===== src/rtl/ce_gen_prog.sv =====
// Two-stage clock-enable generator: free-running prescaler plus a programmable
// periodic/one-shot strobe stage. Optional define: CE_GEN_RESYNC_EN (start re-phases the prescaler).
module ce_gen_prog #(
  parameter int FCLK  = 50000000,
  parameter int FBASE = 1000,
  parameter int PW    = 16
) (
  input  logic          clk,
  input  logic          rst,
  input  logic          en,
  input  logic          start,
  input  logic          mode,
  input  logic [PW-1:0] period,
  output logic          ce_base,
  output logic          ce_out,
  output logic          busy,
  output logic [PW-1:0] remain
);

  localparam int DIV = FCLK / FBASE;
  localparam int CW  = (DIV < 2) ? 1 : $clog2(DIV);
  localparam logic [CW-1:0] PC_TOP = CW'(DIV - 1);

  if (DIV < 2) begin : g_div_chk
    $error("ce_gen_prog: FCLK/FBASE must be at least 2");
  end

  typedef enum logic {
    IDLE = 1'b0,
    RUN  = 1'b1
  } state_e;

  state_e        state_q, state_d;
  logic [CW-1:0] pc_q, pc_d;
  logic [PW-1:0] dc_q, dc_d;
  logic [PW-1:0] plen_q, plen_d;
  logic          pmode_q, pmode_d;
  logic          busy_q, busy_d;

  logic pc_zero;
  logic dc_zero;
  logic run;

  assign pc_zero = (pc_q == '0);
  assign dc_zero = (dc_q == '0);
  assign run     = (state_q == RUN);

  assign ce_base = en & pc_zero;
  assign ce_out  = en & run & dc_zero & pc_zero & ~start;
  assign busy    = busy_q;
  assign remain  = dc_q;

  always_comb begin
    pc_d = pc_q;
    if (en) begin
      pc_d = pc_zero ? PC_TOP : pc_q - CW'(1);
    end
`ifdef CE_GEN_RESYNC_EN
    if (start) begin
      pc_d = PC_TOP;
    end
`else
`endif
  end

  always_comb begin
    state_d = state_q;
    dc_d    = dc_q;
    plen_d  = plen_q;
    pmode_d = pmode_q;
    unique case (state_q)
      IDLE: begin
        if (start && period != '0) begin
          plen_d  = period;
          pmode_d = mode;
          dc_d    = period - PW'(1);
          state_d = RUN;
        end
      end
      RUN: begin
        // a restart swallows any base strobe of the same cycle
        if (start) begin
          if (period != '0) begin
            plen_d  = period;
            pmode_d = mode;
            dc_d    = period - PW'(1);
          end else begin
            dc_d    = '0;
            state_d = IDLE;
          end
        end else if (ce_base) begin
          if (!dc_zero) begin
            dc_d = dc_q - PW'(1);
          end else if (pmode_q) begin
            state_d = IDLE;
          end else begin
            dc_d = plen_q - PW'(1);
          end
        end
      end
      default: state_d = IDLE;
    endcase
    busy_d = (state_d == RUN);
  end

  always_ff @(posedge clk) begin
    if (rst) begin
      state_q <= IDLE;
      pc_q    <= PC_TOP;
      dc_q    <= '0;
      plen_q  <= '0;
      pmode_q <= 1'b0;
      busy_q  <= 1'b0;
    end else begin
      state_q <= state_d;
      pc_q    <= pc_d;
      dc_q    <= dc_d;
      plen_q  <= plen_d;
      pmode_q <= pmode_d;
      busy_q  <= busy_d;
    end
  end

endmodule


===== config.mk =====
export PLATFORM = asap7
export DESIGN_NAME = ce_gen_prog
export DESIGN_NICKNAME = d
export VERILOG_FILES = /design/src/rtl/ce_gen_prog.sv
export SDC_FILE = /design/constraint.sdc
export NUM_CORES = 1
export LEC_CHECK = 0
export BUFFER_PORTS_ARGS = -buffer_cell BUFx3_ASAP7_75t_R
export CAP_MARGIN = 20
export CORE_ASPECT_RATIO = 1.2
export CORE_MARGIN = 2.5
export CORE_UTILIZATION = 43
export CORNER = TC
export DETAILED_ROUTE_END_ITERATION = 8
export PLACE_DENSITY_LB_ADDON = 0.2
export SLEW_MARGIN = 20
export SYNTH_ARGS = -nofsm -noshare
export SYNTH_HDL_FRONTEND = slang
export SYNTH_SLANG_ARGS = --single-unit

===== constraint.sdc =====
# times in ps, capacitances in fF
create_clock -name clk -period 760 [get_ports clk]
set_input_delay 76 -clock clk [delete_from_list [all_inputs] [get_ports clk]]
set_output_delay 76 -clock clk [all_outputs]
set_load 3 [all_outputs]

==> qor.csv, run 1 <==
metric;value;unit
status;finished, final reports clean;
Final Util;49.1;%
Boundary Pins;40;
setup violators final;0;
clock sink count;50;
sequential-to-total area share from yosys stat;30.2;%
syn_area_per_cell;0.127;um2
slowest CP cell;OA31x2;
Nets;429;
total global routing overflow;0;
design area;53.5;um2
final WL;1070;um
P per Cell Area;3520;nW/um2
WP data arrival;483;ps
f_max;2280;MHz
CTS tree;done;
port buffer count;39;
Clk Latency, worst-skew pair;59;ps
crit path launch type;primary input;
vias in the first global route;3165;
DRT iter0 DRCs;79;
HP Class;in -> reg;
# Post-CTS Setup Buffers;0;
pre-CTS WS;259;ps
DRC errors left;0;
Routed Antenna Nets;0;
Slew headroom;50.3;%
Antenna diodes;0;
clock transition at the registers of the reported paths;28;ps
CP Class;in -> reg;
Least-Margin Pin Slew;159;ps
Synth Flop Type;DFFHQNx1;
row count;42;
CP required;805;ps
CTS root buf;BUFx4;
pin count of the biggest net entering global routing;38;
post-route setup TNS;0;ps
GP Congestion;0.555;
synth warn;1;
P_leak;43.7;nW
Post-DP Area;52.3;um2
Synth Cell Area;48.3;um2
post-cts resize count;0;
wire per inst;2.18;um
Max Cap Viol;0;
Final WS setup;322;ps
global-route wire length before repair;1650;um
Final HPWL DP;811;um
Die Wd;14.7;um
Tcrit/Tclk final;57.6;%
Total GRT Usage;5.21;%
post-synth cell types;37;
crit end category;flip-flop;
Initial Util;44.3;%
Slew Viols, Final;0;
RSZ-0062 raised after global routing;false;
H-tree depth;2;
1st-pass router iterations;4;
Post-synth ARST share;0;%
post-synthesis cell count;380;
Core ar.;109;um2
Pwr Total;0.188;mW
Die H;16.6;um
Max VDD drop;1.14;mV
CTS Buf Count;5;
worst path cell trace;BUFx3, OR4x1, NOR3x1, AO31x2, OA31x2, AOI211x1, AO221x1, AOI21x1;
Syn-to-layout area delta;10.9;%
Post-Syn Nets;401;
via count;3555;
Crit Path Max Fanout;37;
clk buf depth;2;
layout cell share with drive strength beyond 1;36.9;%
die area;244;um2
Post-CTS Hold Buffers;0;
Synth Register Bits;50;
vias per inst;7.21;
min cycle time layout;438;ps
skew final;4.21;ps
Hold Vio Cnt, Final;0;
crit-path max cell delay;110;ps
-- kinds of logic (layout without fill, tap and decap cells) --
logic type / count (synthesis) / after routing / share of synthesized area, %
AOI/OAI and AO/OA: 103 / 103 / 24.8
xor gates and xnor gates: 26 / 26 / 8.64
buffers and inverters: 54 / 83 / 6.80
DFF: 50 / 50 / 30.2
and+or+nand+nor: 147 / 147 / 29.5
-- stage by stage --
stage / cells / hold slack [ps]
floorplan: 380 / 65.3
global placement: 483 / 69.4
detailed placement: 483 / 71.1
CTS: 491 / 40.8
global route: 493 / 39.7
finish: 493 / 40.8
-- sequential cells by signal, summed over array words and instances (netlist names) --
signal / count
plen_q: 16
pmode_q: 1
busy: 1
remain: 16
pc_q: 16
-- cells in the mapped netlist (2+ instances only) --
cell type / number / share of area (%)
DFFHQNx1: 50 / 30
NOR3x1: 4 / 1.3
AND4x1: 14 / 3.0
OA21x2: 20 / 4.2
AO32x1: 5 / 1.2
AO21x1: 16 / 2.9
AO221x1: 6 / 1.8
NAND2x1: 44 / 8.0
BUFx2: 14 / 2.1
XNOR2x2: 19 / 6.3
NAND3x1: 3 / 1.0
XOR2x2: 7 / 2.3
OR3x1: 11 / 2.0
BUFx6f: 4 / 1.2
AND2x2: 11 / 2.0
BUFx3: 2 / 0.36
INVx1: 33 / 3.0
OAI21x1: 10 / 2.4
NOR2x1: 13 / 2.4
AOI211x1: 2 / 0.73
AO31x2: 2 / 0.97
OA211x2: 29 / 7.0
AOI21x1: 9 / 2.2
AND5x1: 6 / 1.5
AND4x2: 2 / 0.48
OR2x2: 6 / 1.1
AND3x1: 20 / 3.6
OR4x1: 9 / 1.9
-- metal layers --
layer | track usage (%) | wire length (um) | vias up
M1 | - | - | 1417
M6 | 0 | 0 | 0
M2 | 11.3 | 400 | 1908
M3 | 10.2 | 518 | 199
M5 | 1.73 | 44 | 0
M7 | 0 | 0 | -
M4 | 2.07 | 109 | 31
-- worst max-delay path, delay by kind of cell --
kind / cells / cell delay (ps)
buffers and inverters: 1 / 18
AOI/OAI and AO/OA: 5 / 287
and+or+nand+nor: 2 / 92
-- final timing paths --
path,start,end,slack [ps],cells after the start
setup reg to reg,remain[8]$_SDFFE_PP0P_,remain[15]$_SDFFE_PP0P_,362,7
setup / recovery,period[2],remain[15]$_SDFFE_PP0P_,322,8
hold / removal,rst,remain[1]$_SDFFE_PP0P_,41,2
hold reg to reg,remain[4]$_SDFFE_PP0P_,remain[4]$_SDFFE_PP0P_,70,1
-- cells in the final DEF (no fill, tap or decap), types with 13 or more instances in the layout --
| cell | instances |
|---|---|
| AND3x1 | 20 |
| AND4x1 | 14 |
| AO21x1 | 16 |
| BUFx3 | 39 |
| DFFHQNx1 | 50 |
| INVx1 | 33 |
| NAND2x1 | 44 |
| NOR2x1 | 13 |
| OA211x2 | 29 |
| OA21x2 | 20 |
| XNOR2x2 | 19 |
-- cell type report --
type	instances	area [um2]
tap	84	2.45
clock buffer	8	0.904
sequential	50	14.6
multi-input combinational	276	30.4
fill	586	55.5
timing repair buffer	41	3.70
inverter	34	1.50
-- report_power, final --
| group | switching [mW] | total (mW) | leakage [nW] | internal (mW) |
|---|---|---|---|---|
| logic | 0.0267 | 0.0532 | 31.4 | 0.0265 |
| registers | 0.00724 | 0.0895 | 11.2 | 0.0823 |
| clock network | 0.0245 | 0.0457 | 1.11 | 0.0212 |
(Power assumes the default switching activity.)
==> run 2: changes to the inputs <==
==> constraint.sdc (replaced) <==
# times in ps, capacitances in fF
create_clock -name clk -period 430 [get_ports clk]
set_input_delay 43 -clock clk [delete_from_list [all_inputs] [get_ports clk]]
set_output_delay 43 -clock clk [all_outputs]
set_load 3 [all_outputs]
==> run 2 against run 1 <==
Via count up 0.90%. Routed wire length rose by 2.5%. Clock power increased by 130%. Sequential cell count did not move. Worst setup slack worse by 280 ps. Global-route usage up 0.15 points. Sequential share of layout area fell by 0.24 points. Critical path depth decreased by 1. Largest power group unchanged.
==> qor.csv, run 2 (synthesized netlist as in run 1, its figures left out) <==
metric;value;unit;change
Routed Antenna Nets;0;;unchanged
Antenna diodes;0;;unchanged
skew final;4.30;ps;+0.0897 ps
Worst Hold Path Cells;2;;unchanged
R2R Setup Slk;47;ps;-316 ps
CP top delay family;simple AND/OR/NAND/NOR gates;;
Slew Viols, Final;0;;unchanged
Tcrit/Tclk final;89.1;%;
crit-path max cell delay;79;ps;-31 ps
min cycle time layout;383;ps;
DR WL M3;537;um;+3.7%
WP data arrival;433;ps;-50 ps
setup violators final;0;;unchanged
HP Class;in -> reg;;
1st-pass router iterations;4;;unchanged
Slew headroom;42.6;%;-7.7 points
vias per inst;7.25;;+0.49%
Post-CTS Hold Buffers;0;;unchanged
Total GRT Usage;5.36;%;+0.15 points
die area;244;um2;unchanged
clock sink count;50;;unchanged
min-delay src;rst;;
total global routing overflow;0;;unchanged
RSZ-0062 raised after global routing;false;;
port buffer count;39;;unchanged
Pwr Total;0.356;mW;+89%
row count;42;;unchanged
Syn-to-layout area delta;11.9;%;
f_max;2610;MHz;
status;finished, final reports clean;;
DRT M2 WL;424;um;+6.0%
worst path cell trace;AND4x1, AND5x2, AO21x2, OR3x1, AO32x1, AO221x1, AND3x1;;
crit path launch type;flip-flop;;
most frequent cells in the layout;DFFHQNx1, NAND2x1, BUFx3, INVx1, OA211x2;;
Crit Path Max Fanout;9;;-76%
# Post-CTS Setup Buffers;0;;unchanged
global-route wire length before repair;1710;um;+4.0%
post-cts resize count;0;;unchanged
Core ar.;109;um2;unchanged
CP required;480;ps;-325 ps
crit end category;flip-flop;;
Initial Util;44.3;%;unchanged
H-tree depth;2;;unchanged
WHS Endpoint;remain[1]$_SDFFE_PP0P_;;
Hold Vio Cnt, Final;0;;unchanged
slowest CP cell;DFFHQNx1;;
CTS tree;done;;
most common cell after layout, fill and taps aside;DFFHQNx1;;
Least-Margin Pin Slew;184;ps;+24.6 ps
Worst Path Buf+Inv;0;;-1
M4 Routed Length;100;um;-8.3%
clk buf depth;2;;unchanged
DRC errors left;0;;unchanged
via count;3587;;+0.90%
Max Cap Viol;0;;unchanged
R2R Path Start;remain[8]$_SDFFE_PP0P_;;
P_leak;44.4;nW;+1.7%
wire per inst;2.22;um;+2.1%
post-route setup TNS;0;ps;unchanged
DRT iter0 DRCs;83;;+5.1%
FF-to-FF End;remain[7]$_SDFFE_PP0P_;;
clock transition at the registers of the reported paths;30;ps;+3 ps
Nets;431;;+0.47%
final WL;1100;um;+2.5%
GP Congestion;0.565;;+1.9%
Clk Latency, worst-skew pair;60;ps;about the same
CTS root buf;BUFx4;;
vias in the first global route;3316;;+4.8%
P per Cell Area;6600;nW/um2;+87%
Final HPWL DP;841;um;+3.8%
Die H;16.6;um;unchanged
pin count of the biggest net entering global routing;37;;-2.6%
reg2reg path depth;7;;unchanged
Die Wd;14.7;um;unchanged
layout cell share with drive strength beyond 1;37.2;%;+0.31 points
Boundary Pins;40;;unchanged
CP Class;reg -> reg;;
CTS Buf Count;5;;unchanged
Fillers;600;;+2.4%
Max VDD drop;2.47;mV;+120%
run 2: cell types whose count changed in the layout (fill, tap and decap cells not counted):
cell    delta
BUFx2      -1
BUFx24     +1
BUFx3      +3
BUFx6f     -1
run 2: where the power goes:
| part | internal (mW) | switching, mW | leakage (nW) |
|---|---|---|---|
| clock network | 0.0582 | 0.0453 | 1.76 |
| logic | 0.0471 | 0.0477 | 31.5 |
| registers | 0.145 | 0.0127 | 11.2 |
| total | 0.251 | 0.106 | 44.4 |
run 2: worst max-delay path by stage:
stage / from / slack [ps] / end / cells after the start
global route: remain[11]$_SDFFE_PP0P_ / 35 / remain[7]$_SDFFE_PP0P_ / 7
CTS: remain[8]$_SDFFE_PP0P_ / 48 / remain[7]$_SDFFE_PP0P_ / 7
floorplan: remain[8]$_SDFFE_PP0P_ / 96 / remain[14]$_SDFFE_PP0P_ / 7
finish: remain[8]$_SDFFE_PP0P_ / 47 / remain[7]$_SDFFE_PP0P_ / 7
global placement: period[2] / 39 / remain[11]$_SDFFE_PP0P_ / 8
detailed placement: period[2] / 35 / remain[13]$_SDFFE_PP0P_ / 8
run 2: per-stage QoR:
stage	cell area [um2]	worst slack (ps)	utilization, %	hold WS [ps]	std cells
final	54.0	46.7	49.6	8.17	495
after global routing	54.0	35.3	49.6	8.12	495
after CTS	54.0	48.2	49.6	9.45	495
after detailed placement	52.8	35.2	48.4	70.7	487
after global placement	52.8	39.5	48.4	70.6	487
after floorplan	48.3	95.7	-	59.8	380
run 2: area by class of cell:
class / count / area (um2) / area share (%)
repair buffers: 43 / 3.82 / 7.07
multi-input cells: 276 / 30.4 / 56.3
flip-flops and latches: 50 / 14.6 / 27.0
well taps: 84 / 2.45 / 4.53
inverters: 34 / 1.50 / 2.78
clock buffers: 8 / 1.27 / 2.35
run 2: per-layer routing:
metal	GRT usage, %	share of wire [%]
M7	0	0
M5	1.47	3.4
M4	2.02	9.1
M6	0	0
M2	11.9	39
M3	10.6	49
==> run 3: changes to the inputs <==
--- a/config.mk
+++ b/config.mk
@@ -5,12 +5,14 @@
 export SDC_FILE = /design/constraint.sdc
 export NUM_CORES = 1
 export LEC_CHECK = 0
+export ABC_AREA = 1
 export BUFFER_PORTS_ARGS = -buffer_cell BUFx3_ASAP7_75t_R
 export CAP_MARGIN = 20
 export CORE_ASPECT_RATIO = 1.2
 export CORE_MARGIN = 2.5
 export CORE_UTILIZATION = 43
 export CORNER = TC
+export CTS_BUF_LIST = BUFx16f_ASAP7_75t_R
 export DETAILED_ROUTE_END_ITERATION = 8
 export PLACE_DENSITY_LB_ADDON = 0.2
 export SLEW_MARGIN = 20
==> run 3 against run 2 <==
Synthesized area up 8.5%. Worst setup slack better by 9.1 ps. Global-route usage down 0.54 points. Register-to-register slack better by 9 ps. Critical path depth up 2. Clock skew down 0.76 ps. Fmax up 2.4%. Non-clock buffer count up 4. Final cell count up 13%. Largest power group unchanged. Highest routed layer unchanged.
==> qor.csv, run 3 <==
metric;value;unit;change
Placed Instances;550;;+13%
1st-pass router iterations;2;;-2
Tcrit/Tclk final;87.0;%;-2.1 points
design area;58.9;um2;+9.0%
syn_area_per_cell;0.121;um2;-4.4%
CP Class;reg -> out;;
row count;44;;+4.8%
Slew headroom;61.8;%;+19 points
Routed Antenna Nets;0;;unchanged
clock transition at the registers of the reported paths;12;ps;-18 ps
clock sink count;50;;unchanged
via count;3502;;-2.4%
CTS root buf;BUFx16f;;
Slew Viols, Final;0;;unchanged
Total GRT Usage;4.82;%;-0.54 points
worst path cell trace;AND4x1, AND3x1, NAND3x1, NOR2x1, AND2x2, AND3x1, AND3x1, AND2x2, BUFx3;;
R2R Setup Slk;56;ps;+9 ps
DRC errors left;0;;unchanged
M4 Routed Length;74;um;-26%
min cycle time layout;374;ps;-9.11 ps
Crit Path Max Fanout;5;;-4
most frequent cells in the layout;NOR2x1, DFFHQNx1, INVx1, BUFx3;;
final WL;1000;um;-9.0%
crit end category;output pin;;
Synth Cell Area;52.3;um2;+8.5%
DR WL M3;513;um;-4.5%
vias per inst;6.28;;-13%
non-filler cells, final;558;;+13%
Least-Margin Pin Slew;122;ps;-61.5 ps
post-synth cell types;31;;-16%
# Post-CTS Setup Buffers;0;;unchanged
Max VDD drop;2.83;mV;+15%
synth warn;1;;unchanged
Initial Util;44.1;%;-0.17 points
GP Congestion;0.531;;-6.1%
total global routing overflow;0;;unchanged
post-route setup TNS;0;ps;unchanged
Max Cap Viol;0;;unchanged
wire per inst;1.79;um;-19%
Synth Register Bits;50;;unchanged
Clk Latency, worst-skew pair;42;ps;-17 ps
CTS Buf Count;5;;unchanged
CTS tree;done;;
Post-Syn Nets;452;;+13%
crit path launch type;flip-flop;;
Core ar.;119;um2;+8.9%
HP Class;in -> reg;;
RSZ-0062 raised after global routing;false;;
Synth Flop Type;DFFHQNx1;;
P per Cell Area;7000;nW/um2;+6.1%
Post-synth ARST share;0;%;unchanged
sequential-to-total area share from yosys stat;27.9;%;-2.4 points
Die Wd;15.1;um;+2.7%
die area;257;um2;+5.7%
skew final;3.54;ps;-0.764 ps
Hold Vio Cnt, Final;0;;unchanged
crit-path max cell delay;65;ps;-14 ps
Die H;17.1;um;+2.9%
H-tree depth;2;;unchanged
DRT M2 WL;367;um;-13%
port buffer count;39;;unchanged
most frequent cell after synthesis;NOR2x1;;
clk buf depth;2;;unchanged
f_max;2670;MHz;+2.4%
global-route wire length before repair;1620;um;-5.2%
P_leak;49.4;nW;+11%
post-synthesis cell count;431;;+13%
most frequent cells after synthesis;NOR2x1, DFFHQNx1, INVx1, AOI21x1, NAND2x1;;
dominant cell type by area after synthesis;DFFHQNx1;;
Post-CTS Hold Buffers;0;;unchanged
Nets;490;;+14%
slowest CP cell;DFFHQNx1;;
Boundary Pins;40;;unchanged
post-cts resize count;0;;unchanged
status;finished, final reports clean;;
CP required;387;ps;-93 ps
post-synth top area share;27.9;%;-2.4 points
Hold WS;25.1;ps;+16.9 ps
pin count of the biggest net entering global routing;31;;-16%
WP data arrival;331;ps;-102 ps
synth top area cells;DFFHQNx1, AOI21x1, NOR2x1;;
DRT iter0 DRCs;28;;-66%
most common cell after layout, fill and taps aside;NOR2x1;;
Final HPWL DP;834;um;-0.86%
layout cell share with drive strength beyond 1;34.0;%;-3.2 points
setup violators final;0;;unchanged
most used cell along the critical path;AND3x1;;
vias in the first global route;3325;;+0.27%
Post-DP Area;57.1;um2;+8.2%
top sig layer;M5;;
Syn-to-layout area delta;12.5;%;
Antenna diodes;0;;unchanged
[run 3: cell types whose count changed after synthesis, moves of 12 or more]
cell,previous run,this run
NOR2x1,13,51
OA21x2,20,41
AOI21x1,9,44
XNOR2x2,19,7
OA211x2,29,0
INVx1,33,49
OAI21x1,10,22
[run 3: kinds of logic after synthesis]
family | synth area share, %
DFF | 27.9
and+or+nand+nor | 30.0
xor gates and xnor gates | 7.69
buffers and inverters | 8.94
AOI/OAI and AO/OA | 25.5
[run 3: layout make-up]
cell class              instances  area [um2]
clock inverters                 3       0.204
clock buffers                   5        1.60
well taps                      88        2.57
repair buffers                 47        4.11
flip-flops and latches         50        14.6
inverters                      59        2.73
multi-input cells             306        33.1
fillers                       650        59.8
[run 3: metal layers]
layer / up-vias / global-route usage [%]
M7: - / 0
M2: 1887 / 9.66
M3: 127 / 10.3
M1: 1456 / -
M6: 0 / 0
M4: 32 / 1.73
M5: 0 / 1.49
[run 3: final timing paths]
kind,startpoint,endpoint,depth (start not counted)
hold / removal,mode,pmode_q$_SDFFE_PP0P_,2
setup / recovery,pc_q[0]$_SDFFE_PP1P_,ce_out,9
hold reg to reg,pc_q[9]$_SDFFE_PP1P_,pc_q[9]$_SDFFE_PP1P_,1
setup reg to reg,remain[13]$_SDFFE_PP0P_,remain[15]$_SDFFE_PP0P_,12
[run 3: power breakdown]
| group | internal (mW) | total (mW) | switching, mW |
|---|---|---|---|
| logic | 0.0514 | 0.123 | 0.0714 |
| registers | 0.147 | 0.152 | 0.00483 |
| clock network | 0.0829 | 0.138 | 0.0548 |
| total | 0.281 | 0.412 | 0.131 |
[run 3: metrics by stage]
step / utilization (%) / worst slack (ps) / power, mW
2_1_floorplan: - / 107 / 0.260
5_1_grt: 49.6 / 40.0 / 0.426
3_5_place_dp: 48.1 / 37.9 / 0.279
6_report: 49.6 / 55.8 / 0.412
4_1_cts: 49.6 / 54.7 / 0.416
3_3_place_gp: 48.1 / 42.2 / 0.279
[run 3: worst max-delay path: cells and delay by family (launching register included)]
| family | cells | cell delay [ps] |
|---|---|---|
| AND/OR/NAND/NOR | 8 | 203 |
| buffers and inverters | 1 | 20 |
| flip-flops | 1 | 65 |
